==> src/rtl/iterative_divider_pkg.sv <==
// Shared definitions for the iterative restoring divider: FSM state type and
// the default operand width.
package iterative_divider_pkg;

  localparam int DEFAULT_WIDTH = 32;

  typedef enum logic [1:0] {
    IDLE   = 2'd0,
    PREP   = 2'd1,
    DIVIDE = 2'd2,
    FIX    = 2'd3
  } state_t;

endpackage

==> src/rtl/iterative_divider_div_step.sv <==
// One combinational restoring-division step on unsigned magnitudes:
// shift {rem, quo} left, trial-subtract the divisor, keep the difference if it fits.
module div_step
  import iterative_divider_pkg::*;
#(
  parameter int WIDTH = DEFAULT_WIDTH
) (
  input  logic [WIDTH-1:0] rem,
  input  logic [WIDTH-1:0] quo,
  input  logic [WIDTH-1:0] dvs,
  output logic [WIDTH-1:0] rem_next,
  output logic [WIDTH-1:0] quo_next
);

  logic [WIDTH:0] shifted;
  logic [WIDTH:0] diff;
  logic [WIDTH:0] kept;
  logic           borrow;
  logic           unused_kept_msb;

  assign shifted = {rem, quo[WIDTH-1]};

  // WIDTH+1-bit trial subtraction; the extra top bit is the borrow out
  assign {borrow, diff} = {1'b0, shifted} - {2'b00, dvs};

  // Whichever value is kept is below the divisor, so its top bit is always zero
  assign kept            = borrow ? shifted : diff;
  assign rem_next        = kept[WIDTH-1:0];
  assign unused_kept_msb = kept[WIDTH];

  assign quo_next = {quo[WIDTH-2:0], ~borrow};

endmodule

==> src/rtl/iterative_divider.sv <==
// Multi-cycle signed/unsigned integer divider (DIV/DIVU) with fixed latency:
// one restoring step per cycle, sign handling around an unsigned core.
module iterative_divider
  import iterative_divider_pkg::*;
#(
  parameter int WIDTH = DEFAULT_WIDTH
) (
  input  logic             clk,
  input  logic             rst,
  input  logic             start,
  input  logic             is_signed,
  input  logic [WIDTH-1:0] dividend,
  input  logic [WIDTH-1:0] divisor,
  output logic             busy,
  output logic             done,
  output logic [WIDTH-1:0] quotient,
  output logic [WIDTH-1:0] remainder,
  output logic             div_by_zero
);

  localparam int CNT_W = $clog2(WIDTH) + 1;
  localparam logic [CNT_W-1:0] LAST_ITER = CNT_W'(WIDTH - 1);

  function automatic logic [WIDTH-1:0] cond_neg(input logic [WIDTH-1:0] v,
                                                input logic             neg);
    return neg ? -v : v;
  endfunction

  function automatic logic [WIDTH-1:0] magnitude(input logic [WIDTH-1:0] v,
                                                 input logic             sgn);
    return cond_neg(v, sgn & v[WIDTH-1]);
  endfunction

  state_t           state;
  logic             is_signed_r;
  logic [WIDTH-1:0] dividend_r;
  logic [WIDTH-1:0] divisor_r;
  logic [WIDTH-1:0] rem_r;
  logic [WIDTH-1:0] quo_r;
  logic [WIDTH-1:0] dvs_mag;
  logic             q_neg;
  logic             r_neg;
  logic [CNT_W-1:0] count;
  logic [WIDTH-1:0] rem_next;
  logic [WIDTH-1:0] quo_next;

  div_step #(
    .WIDTH(WIDTH)
  ) u_div_step (
    .rem      (rem_r),
    .quo      (quo_r),
    .dvs      (dvs_mag),
    .rem_next (rem_next),
    .quo_next (quo_next)
  );

  assign busy = (state != IDLE);

  always_ff @(posedge clk) begin
    if (rst) begin
      state       <= IDLE;
      done        <= 1'b0;
      quotient    <= '0;
      remainder   <= '0;
      div_by_zero <= 1'b0;
      is_signed_r <= 1'b0;
      dividend_r  <= '0;
      divisor_r   <= '0;
      rem_r       <= '0;
      quo_r       <= '0;
      dvs_mag     <= '0;
      q_neg       <= 1'b0;
      r_neg       <= 1'b0;
      count       <= '0;
    end else begin
      done <= 1'b0;
      case (state)
        // Capture raw operands; later starts are ignored until back in IDLE
        IDLE: begin
          if (start) begin
            is_signed_r <= is_signed;
            dividend_r  <= dividend;
            divisor_r   <= divisor;
            state       <= PREP;
          end
        end
        // Convert to unsigned magnitudes and remember the result signs
        PREP: begin
          quo_r   <= magnitude(dividend_r, is_signed_r);
          dvs_mag <= magnitude(divisor_r, is_signed_r);
          rem_r   <= '0;
          q_neg   <= is_signed_r & (dividend_r[WIDTH-1] ^ divisor_r[WIDTH-1]);
          r_neg   <= is_signed_r & dividend_r[WIDTH-1];
          count   <= '0;
          state   <= DIVIDE;
        end
        // One quotient bit per cycle, MSB first
        DIVIDE: begin
          rem_r <= rem_next;
          quo_r <= quo_next;
          count <= count + CNT_W'(1);
          if (count == LAST_ITER) begin
            state <= FIX;
          end
        end
        // Restore signs; a zero divisor overrides with the fixed DIVU-style result
        FIX: begin
          if (divisor_r == '0) begin
            quotient    <= '1;
            remainder   <= dividend_r;
            div_by_zero <= 1'b1;
          end else begin
            quotient    <= cond_neg(quo_r, q_neg);
            remainder   <= cond_neg(rem_r, r_neg);
            div_by_zero <= 1'b0;
          end
          done  <= 1'b1;
          state <= IDLE;
        end
        default: state <= IDLE;
      endcase
    end
  end

endmodule

==> config.mk <==
export PLATFORM = asap7
export DESIGN_NAME = iterative_divider
export DESIGN_NICKNAME = d
export VERILOG_FILES = /design/src/rtl/iterative_divider_pkg.sv /design/src/rtl/iterative_divider_div_step.sv /design/src/rtl/iterative_divider.sv
export SDC_FILE = /design/constraint.sdc
export NUM_CORES = 1
export LEC_CHECK = 0
export ABC_AREA = 1
export ABC_CLOCK_PERIOD_IN_PS = 450
export BUFFER_PORTS_ARGS = -buffer_cell BUFx2_ASAP7_75t_R
export CORE_UTILIZATION = 54
export CORNER = TC
export DETAILED_ROUTE_END_ITERATION = 6
export MAX_ROUTING_LAYER = M5
export PLACE_DENSITY = 0.74
export SKIP_LAST_GASP = 1
export SLEW_MARGIN = 20
export SYNTH_ARGS = -nofsm -noshare
export SYNTH_HDL_FRONTEND = slang
export SYNTH_SLANG_ARGS = --single-unit
==> constraint.sdc <==
# times in ps, capacitances in fF
create_clock -name clk -period 450 [get_ports clk]
set_input_delay 0 -clock clk [delete_from_list [all_inputs] [get_ports clk]]
set_output_delay 0 -clock clk [all_outputs]
set_load 1 [all_outputs]
==> flow_summary_export.csv, run 1 <==
group,metric,value,unit
power,powerDensity,9380,nW/µm²
floorplan,num_rows,79,
run_status,outcome,"completed",
cells_and_area,final_cell_area,283,µm²
clocking,cts.sinks,237,
worst_setup_path,reg2reg_to,"rem_r[25]",
cells_and_area,mostFrequentLayoutCells,"BUFx2 (347), INVx1 (336), DFFHQNx1 (237), AOI21x1 (220), NAND2x1 (204)",
sta,rsz0062_at_grt,"false",
routing,vias,19295,
clocking,cts_hold_buf,213,
min_path,hp-class,"in2reg",
cells_and_area,area_growth,11.6,%
place,postPlaceCellArea,261,µm²
clocking,cts.clk_slew.worst_paths,18,ps
global_route,track_usage,0.167,
logic_synthesis,ys_seq_area_frac,0.273,
logic_synthesis,avgSynthCellArea,0.117,µm²
clocking,clockBufferDepth,3,
clocking,worstSkewPairLatency,87,ps
power,p_leak,276,nW
sta,period_needed,412,ps
worst_setup_path,reg2reg_slack,38,ps
clocking,cts_tree,"built",
clocking,cts_buffers,15,
sta,period_share,0.916,
logic_synthesis,ys_types,38,
routing,first_pass_iters,4,
floorplan,io_pins,135,
cells_and_area,final_common_cell,"BUFx2",
cells_and_area,final_nets,2518,
min_path,worst_hold_path.num_cells,6,
routing,wirelength,6000,µm
min_path,min_to,"dividend_r[26]",
sta,finalSetupViolations,0,
floorplan,initial_utilization,0.550,
clocking,ctsResizeCount,0,
global_route,grt_max_degree,131,
logic_synthesis,ys_ff_latch,237,
cells_and_area,fin_util,0.613,
power,p_total,2.65,mW
floorplan,core_area,461,µm²
worst_setup_path,arrival,476,ps
logic_synthesis,synth_nets,2237,
global_route,grt_pass1_wl,9370,µm
logic_synthesis,yosysTopAreaCell,"DFFHQNx1",
sta,slew_headroom,0.181,
worst_setup_path,cp.required,514,ps
place,hpwl,4460,µm
clocking,cts-root-buf,"BUFx8",
worst_setup_path,cp-start-kind,"register",
routing,via_per_inst,7.38,
sta,skew,9.39,ps
logic_synthesis,synth_cells,2168,
clocking,cts_setup_buffers,0,
sta,worstMarginPinSlew,262,ps
flow_run,cap_violations,0,
floorplan,die_w,23.7,µm
worst_setup_path,crit_type,"reg2reg",
logic_synthesis,ys_warn_count,1,
place,io_buffers,134,
routing,drt_iter0_drc,307,
routing,wl_per_cell,2.29,µm
place,gp_congestion,0.667,
worst_setup_path,reg2reg_from,"rem_r[1]",
worst_setup_path,cp-end-kind,"register",
global_route,grt_pass1_vias,17860,
logic_synthesis,yosys-top-cells-area,"DFFHQNx1 (27%), AOI21x1 (10%), NAND2x1 (7.0%), XOR2x2 (6.0%), INVx1 (5.9%)",
logic_synthesis,synthFlopType,"DFFHQNx1",
power,ir_drop,6.04,mV
sta,finalHoldViolations,0,
sta,fin_tns_setup,0,ps
cells_and_area,drive_gt1_frac,0.356,
floorplan,die_y,23.7,µm
worst_setup_path,r2r_cells,12,
floorplan,die_area,560,µm²
cells_and_area,diodes,0,
place,place_inst,2377,
logic_synthesis,syn_area,253,µm²
logic_synthesis,async_reset_ff_frac,0,
global_route,overflow,0,
sta,slew_viol_final,0,
cells_and_area,final_cells,2616,
worst_setup_path,critPathMaxFanout,13,
min_path,hold_start,"dividend[26]",
clocking,htreeDepth,1,
logic_synthesis,yosysTopAreaCellShare,0.273,
routing,ant_nets,0,
routing,drc,0,
sta,fmax,2430,MHz
cells in the mapped netlist (15+ instances only):
library cell	n
AND2x2	139
AND3x1	41
AND4x1	15
AO21x1	149
AO22x1	19
AOI21x1	220
AOI22x1	24
BUFx2	94
DFFHQNx1	237
INVx1	339
NAND2x1	204
NAND3x1	22
NOR2x1	143
OA211x2	50
OA21x2	125
OAI21x1	122
OR3x1	24
XNOR2x2	34
XOR2x2	94
critical path, stage by stage (launching register included):
cell and delay, ps:
DFFHQNx1 81, INVx1 33, NAND2x1 28, OAI21x1 18, OAI21x1 26, OAI21x1 23, INVx1 15, OAI21x1 18
AOI21x1 17, OAI21x1 62, NAND2x1 39, OAI21x1 15, AOI21x1 13
routing by layer:
metal / global-route usage / routed length, µm
M2: 0.314 / 2310
M3: 0.266 / 2940
M4: 0.0279 / 654
M5: 0.0127 / 90
M6: - / 0
M7: - / 0
registers in the layout, summed over array words and instances (netlist names):
| register | cells |
|---|---|
| is_signed_r | 1 |
| quotient | 32 |
| count | 6 |
| done | 1 |
| state | 2 |
| dividend_r | 32 |
| rem_r | 32 |
| dvs_mag | 32 |
| div_by_zero | 1 |
| q_neg | 1 |
| r_neg | 1 |
| remainder | 32 |
| quo_r | 32 |
| divisor_r | 32 |
kinds of logic after synthesis:
group,count (synthesis),share of synthesized area
compound gates,711,0.307
simple gates,625,0.235
buf+inv,461,0.0994
flops,237,0.273
xor+xnor,132,0.0838
fa+ha+maj,2,0.00132
power breakdown:
part           internal, mW  switching (mW)
Sequential            0.715          0.0702
Clock                 0.263           0.236
Combinational         0.566           0.801
Total                  1.54            1.11
worst max path at each step:
| stage | startpoint | endpoint | slack [ps] | cells past startpoint |
|---|---|---|---|---|
| after detailed placement | rem_r[23] | rem_r[25] | 54 | 11 |
| after global routing | rem_r[1] | rem_r[25] | 22 | 12 |
| after CTS | rem_r[1] | rem_r[25] | 48 | 12 |
| after global placement | rem_r[23] | rem_r[31] | 57 | 11 |
| final | rem_r[1] | rem_r[25] | 38 | 12 |
| after floorplan | divisor_r[13] | remainder[9] | 111 | 10 |
per-stage QoR:
| stage | hold slack, ps | setup WS, ps |
|---|---|---|
| 6_report | 3.07 | 37.9 |
| 5_1_grt | 1.22 | 22.5 |
| 4_1_cts | 0.105 | 47.8 |
| 3_5_place_dp | 41.7 | 54.1 |
| 3_3_place_gp | 41.5 | 57.2 |
| 2_1_floorplan | 23.7 | 111 |
area by class of cell:
class                      instances  area [µm²]
clock buffer                      21        5.53
clock inverter                     5       0.467
fill                            2329         178
inverter                         344        15.2
multi-input combinational       1470         159
sequential                       237        69.1
tap                              158        4.61
timing repair buffer             381        28.7
Power figures use the tool's default switching activity.
==> inputs of run 2 (changes only) <==
--- a/config.mk
+++ b/config.mk
@@ -17,4 +17,6 @@
 export SLEW_MARGIN = 20
 export SYNTH_ARGS = -nofsm -noshare
 export SYNTH_HDL_FRONTEND = slang
+export SYNTH_HIERARCHICAL = 1
+export SYNTH_MINIMUM_KEEP_SIZE = 0
 export SYNTH_SLANG_ARGS = --single-unit
==> run 2 against run 1 <==
Wire length up 16%. Critical path depth up 2. Die area up 13%. Clock-buffer cell count up 1. Synthesized area up 14%. Critical path type unchanged. Non-clock buffer count up 32. Global-route usage up 0.29 points. Largest power group unchanged. Clock power up 5.6%. Register-to-register slack worse by 7 ps. Fmax down 1.7%.
==> flow_summary_export.csv, run 2 <==
group,metric,value,unit
run_status,outcome,"completed",
routing,ant_nets,0,
worst_setup_path,cp.required,530,ps
sta,rsz0062_at_grt,"false",
cells_and_area,final_common_cell,"INVx1",
routing,wl_per_cell,2.28,µm
place,gp_congestion,0.713,
cells_and_area,filler_cell_count,2765,
logic_synthesis,yosysTopAreaCellShare,0.238,
cells_and_area,mostFrequentLayoutCells,"INVx1 (415), NAND2x1 (358), BUFx2 (349), NOR2x1 (313), AOI21x1 (250)",
clocking,worstSkewPairLatency,87,ps
floorplan,die_w,25.2,µm
sta,finalSetupViolations,0,
min_path,worst_hold_path.num_cells,6,
place,io_buffers,134,
logic_synthesis,ys_ff_latch,237,
routing,first_pass_iters,4,
sta,fin_tns_setup,0,ps
global_route,track_usage,0.170,
logic_synthesis,ys_seq_area_frac,0.238,
sta,slew_viol_final,0,
logic_synthesis,ys_types,37,
floorplan,core_area,530,µm²
floorplan,initial_utilization,0.547,
routing,vias,21854,
sta,skew,8.30,ps
sta,slew_headroom,0.207,
routing,wl_m2,2570,µm
logic_synthesis,synthFlopType,"DFFHQNx1",
floorplan,num_rows,85,
sta,fmax,2390,MHz
sta,period_share,0.932,
logic_synthesis,synth_nets,2659,
logic_synthesis,yosys-top-cells-area,"DFFHQNx1 (24%), NAND2x1 (11%), AOI21x1 (10%), NOR2x1 (9.4%), OAI21x1 (7.0%)",
global_route,grt_max_degree,77,
routing,via_per_inst,7.16,
place,hpwl,5510,µm
worst_setup_path,cp-start-kind,"register",
cells_and_area,drive_gt1_frac,0.291,
clocking,cts.clk_slew.worst_paths,18,ps
floorplan,io_pins,135,
worst_setup_path,crit_type,"reg2reg",
power,ir_drop,3.09,mV
worst_setup_path,arrival,499,ps
clocking,cts_buffers,16,
logic_synthesis,synth_cells,2590,
sta,finalHoldViolations,0,
cells_and_area,final_nets,2942,
floorplan,die_area,633,µm²
clocking,clockBufferDepth,3,
cells_and_area,diodes,0,
clocking,htreeDepth,1,
logic_synthesis,syn_area,290,µm²
clocking,cts-root-buf,"BUFx8",
routing,wl_m4,576,µm
logic_synthesis,async_reset_ff_frac,0,
routing,drc,0,
clocking,cts_tree,"built",
min_path,hp-class,"in2reg",
global_route,overflow,0,
power,p_total,2.26,mW
flow_run,cap_violations,0,
routing,maxUsedRoutingLayer,"M5",
routing,wirelength,6960,µm
clocking,cts.sinks,237,
logic_synthesis,avgSynthCellArea,0.112,µm²
global_route,grt_pass1_vias,20411,
worst_setup_path,r2r_cells,14,
logic_synthesis,yosysTopAreaCell,"DFFHQNx1",
power,powerDensity,7040,nW/µm²
power,p_leak,310,nW
cells_and_area,area_growth,10.7,%
sta,worstMarginPinSlew,254,ps
worst_setup_path,cp-end-kind,"register",
routing,drt_iter0_drc,384,
logic_synthesis,synth_common_cells,"INVx1 (418), NAND2x1 (358), NOR2x1 (313), AOI21x1 (250), DFFHQNx1 (237)",
logic_synthesis,synth.most_common_cell,"INVx1",
global_route,grt_pass1_wl,10700,µm
routing,m3_length,3630,µm
logic_synthesis,ys_warn_count,33,
sta,period_needed,419,ps
floorplan,die_y,25.2,µm
worst_setup_path,critPathMaxFanout,16,
[run 2: cell count changes after synthesis, sizes merged, moves of 26 or more]
| cell | previous run | this run |
|---|---|---|
| INV | 344 | 427 |
| AND3 | 42 | 14 |
| AO22 | 19 | 61 |
| BUF | 117 | 148 |
| NOR2 | 143 | 323 |
| OAI21 | 122 | 175 |
| AND2 | 143 | 106 |
| OA21 | 125 | 61 |
| XOR2 | 94 | 120 |
| NAND2 | 208 | 370 |
| AOI21 | 220 | 250 |
[run 2: worst max-delay path, stage by stage (launching register included)]
cell      delay [ps]
DFFHQNx1          63
INVx1             38
XOR2x2            55
NOR2x2            19
NAND2x1           23
NOR2x1            22
INVx2             15
NOR2x1            17
INVx1             14
OAI21x1           12
BUFx3             41
NAND2x1           26
OAI21x1           13
AO22x1            28
AND2x2            20
[run 2: what timing repair did]
item | 4_1_cts | 5_1_grt
resized for setup | 0 | 0
setup buffers | 0 | 0
hold buffers | 215 | 1
hold endpoints to repair | 104 | 1
[run 2: kinds of logic after synthesis]
family                   count (synthesis)  synth area share
AND/OR/NAND/NOR                        891             0.286
AO/OA/AOI/OAI                          732             0.283
buffers and inverters                  575             0.106
flip-flops                             237             0.238
XOR/XNOR                               154            0.0854
adder cells (fa/ha/maj)                  1          0.000704
[run 2: power breakdown]
| part | leakage (nW) | switching [mW] | internal (mW) |
|---|---|---|---|
| logic | 247 | 0.616 | 0.388 |
| clock network | 9.83 | 0.245 | 0.282 |
| registers | 52.5 | 0.0444 | 0.683 |
[run 2: layout make-up]
class / count / area, µm² / share of cell area
clock buffers: 22 / 5.92 / 0.0184
clock inverters: 6 / 0.991 / 0.00309
inverters: 427 / 18.9 / 0.0588
multi-input cells: 1778 / 190 / 0.592
flip-flops and latches: 237 / 69.1 / 0.215
well taps: 170 / 4.96 / 0.0154
repair buffers: 413 / 31.3 / 0.0974
[run 2: metrics by stage]
step | worst slack, ps | instance area (µm²) | hold WS, ps | util | instances
4_1_cts | 33.5 | 321 | 0.0446 | 0.605 | 3052
3_3_place_gp | 44.0 | 298 | 41.4 | 0.563 | 2809
6_report | 30.8 | 321 | 2.44 | 0.605 | 3053
2_1_floorplan | 50.3 | 290 | 23.7 | - | 2590
3_5_place_dp | 36.4 | 298 | 41.9 | 0.563 | 2809
5_1_grt | 17.0 | 321 | 0.00176 | 0.605 | 3053
[run 2: path summary, 6_finish.rpt]
| kind | startpoint | end | slack, ps |
|---|---|---|---|
| worst max-delay path | rem_r[21] | rem_r[0] | 31 |
| worst min register to register | div_by_zero | div_by_zero | 61 |
| worst min-delay path | divisor[17] | divisor_r[17] | 2 |
| worst max register to register | rem_r[21] | rem_r[0] | 31 |
[run 2: layer usage]
metal,track usage,up-vias
M2,0.289,11915
M5,0.0229,0
M7,-,-
M6,-,0
M1,-,8712
M3,0.291,1093
M4,0.0242,134
==> inputs of run 3 (changes only) <==
--- a/config.mk
+++ b/config.mk
@@ -8,6 +8,7 @@
 export ABC_AREA = 1
 export ABC_CLOCK_PERIOD_IN_PS = 450
 export BUFFER_PORTS_ARGS = -buffer_cell BUFx2_ASAP7_75t_R
+export CORE_ASPECT_RATIO = 1.4
 export CORE_UTILIZATION = 54
 export CORNER = TC
 export DETAILED_ROUTE_END_ITERATION = 6
==> run 3 against run 2 <==
Power is 1.7% lower. Critical endpoint unchanged. Worst setup slack worse by 7.9 ps. Largest cell class unchanged. Via count shrank 2.9%.
==> flow_summary_export.csv, run 3 (synthesis results as in run 2) <==
group,metric,value,unit
run_status,outcome,"completed",
worst_setup_path,slowest_stage,"DFFHQNx1",
sta,finalSetupViolations,0,
power,ir_drop,3.35,mV
routing,ant_nets,0,
sta,rsz0062_at_grt,"false",
power,p_leak,307,nW
floorplan,num_rows,101,
floorplan,initial_utilization,0.544,
floorplan,core_area,533,µm²
clocking,clockBufferDepth,3,
power,power_frac_comb,0.450,
cells_and_area,register_area,69.1,µm²
sta,finalHoldViolations,0,
clocking,worstSkewPairLatency,88,ps
sta,slew_viol_final,0,
sta,period_needed,427,ps
worst_setup_path,cp.required,527,ps
sta,setup_ws,22.9,ps
sta,skew,9.82,ps
place,io_buffers,134,
place,gp_congestion,0.737,
floorplan,io_pins,135,
worst_setup_path,cp-start-kind,"register",
place,hpwl,5330,µm
sta,slew_headroom,0.297,
sta,worstMarginPinSlew,225,ps
clocking,htreeDepth,1,
clocking,cts_buffers,15,
sta,period_share,0.949,
routing,first_pass_iters,4,
power,power_switching,0.898,mW
cells_and_area,mostFrequentLayoutCells,"INVx1 (415), BUFx2 (363), NAND2x1 (358), NOR2x1 (313), AOI21x1 (250)",
worst_setup_path,cp-end-kind,"register",
routing,vias,21213,
power,seq_power_share,0.328,
cells_and_area,diodes,0,
cells_and_area,area_growth,10.5,%
power,powerDensity,6930,nW/µm²
min_path,hp-class,"in2reg",
global_route,grt_pass1_vias,20670,
routing,wl_per_cell,2.15,µm
routing,via_per_inst,6.91,
clocking,cts.sinks,237,
routing,wirelength,6590,µm
worst_setup_path,crit_type,"reg2reg",
global_route,grt_max_degree,131,
cells_and_area,filler_cell_count,2786,
clocking,cts_tree,"built",
cells_and_area,final_cell_area,320,µm²
sta,fmax,2340,MHz
sta,fin_tns_setup,0,ps
flow_run,cap_violations,0,
floorplan,die_w,21.6,µm
place,postPlaceCellArea,298,µm²
global_route,grt_pass1_wl,10300,µm
floorplan,die_y,29.4,µm
power,power.internal,1.32,mW
global_route,track_usage,0.164,
power,power_frac_clock,0.222,
clocking,cts_setup_buffers,0,
cells_and_area,drive_gt1_frac,0.288,
worst_setup_path,critical-path-max-stage-delay,67,ps
clocking,cts.clk_slew.worst_paths,18,ps
cells_and_area,final_nets,2930,
worst_setup_path,critPathMaxFanout,29,
cells_and_area,multi_input_area,190,µm²
cells_and_area,final_common_cell,"INVx1",
worst_setup_path,arrival,504,ps
place,dp_slack,29.5,ps
routing,drc,0,
routing,drt_iter0_drc,246,
floorplan,die_area,635,µm²
clocking,cts-root-buf,"BUFx8",
power,switching_share,0.404,
worst_setup_path,crit_chain,"INVx1 -> XOR2x1 -> NOR2x2 -> NAND2x2 -> INVx2 -> AOI21x1 -> INVx2 -> AOI21x1 -> OAI21x1 -> BUFx6f -> NAND2x1 -> OAI21x1 -> AO22x1 -> AND2x2",
global_route,overflow,0,
[run 3: final cells by class]
| cell class | instances | area share |
|---|---|---|
| flip-flops and latches | 237 | 0.216 |
| multi-input cells | 1778 | 0.593 |
| clock buffers | 21 | 0.0166 |
| inverters | 427 | 0.0589 |
| well taps | 202 | 0.0184 |
| repair buffers | 402 | 0.0951 |
| clock inverters | 5 | 0.00273 |
[run 3: routing by layer]
layer  up-vias  track usage  routed length (µm)
M7           -            -                   0
M6           0            -                   0
M5           0       0.0431                 351
M4         182       0.0133                 321
M3         816        0.321                3910
M2       11531        0.222                2010
M1        8684            -                   -
[run 3: worst paths after layout]
kind | start | end | slack, ps | cells past startpoint
min reg2reg | div_by_zero | div_by_zero | 61 | 1
max | rem_r[14] | rem_r[0] | 23 | 14
min | dividend[30] | dividend_r[30] | 2 | 6
max reg2reg | rem_r[14] | rem_r[0] | 23 | 14
[run 3: repair_timing]
action / in CTS / in global routing
hold buffers: 228 / 0
setup endpoints to repair: 0 / 0
hold endpoints to repair: 98 / 0
resized for setup: 0 / 0
[run 3: per-stage QoR]
stage / power, mW / cells / utilization / hold WS (ps)
finish: 2.22 / 3072 / 0.601 / 1.87
global route: 2.28 / 3072 / 0.601 / 1.36
CTS: 2.22 / 3072 / 0.601 / 0.0449
detailed placement: 1.70 / 2818 / 0.558 / 41.6
global placement: 1.69 / 2818 / 0.558 / 41.5
floorplan: 1.60 / 2590 / - / 23.7
[run 3: power groups by stage]
stage,logic (mW),registers [mW],clock network (mW)
floorplan,0.867,0.737,0
global placement,0.941,0.750,0
detailed placement,0.951,0.750,0
CTS,0.992,0.729,0.496
global route,1.04,0.730,0.515
finish,0.999,0.729,0.494
[run 3: worst max-delay path: cells and delay by family, from the launching register on]
kind | cells | cell delay [ps]
compound gates | 5 | 97
xor+xnor | 1 | 47
buf+inv | 4 | 104
flops | 1 | 67
simple gates | 4 | 89
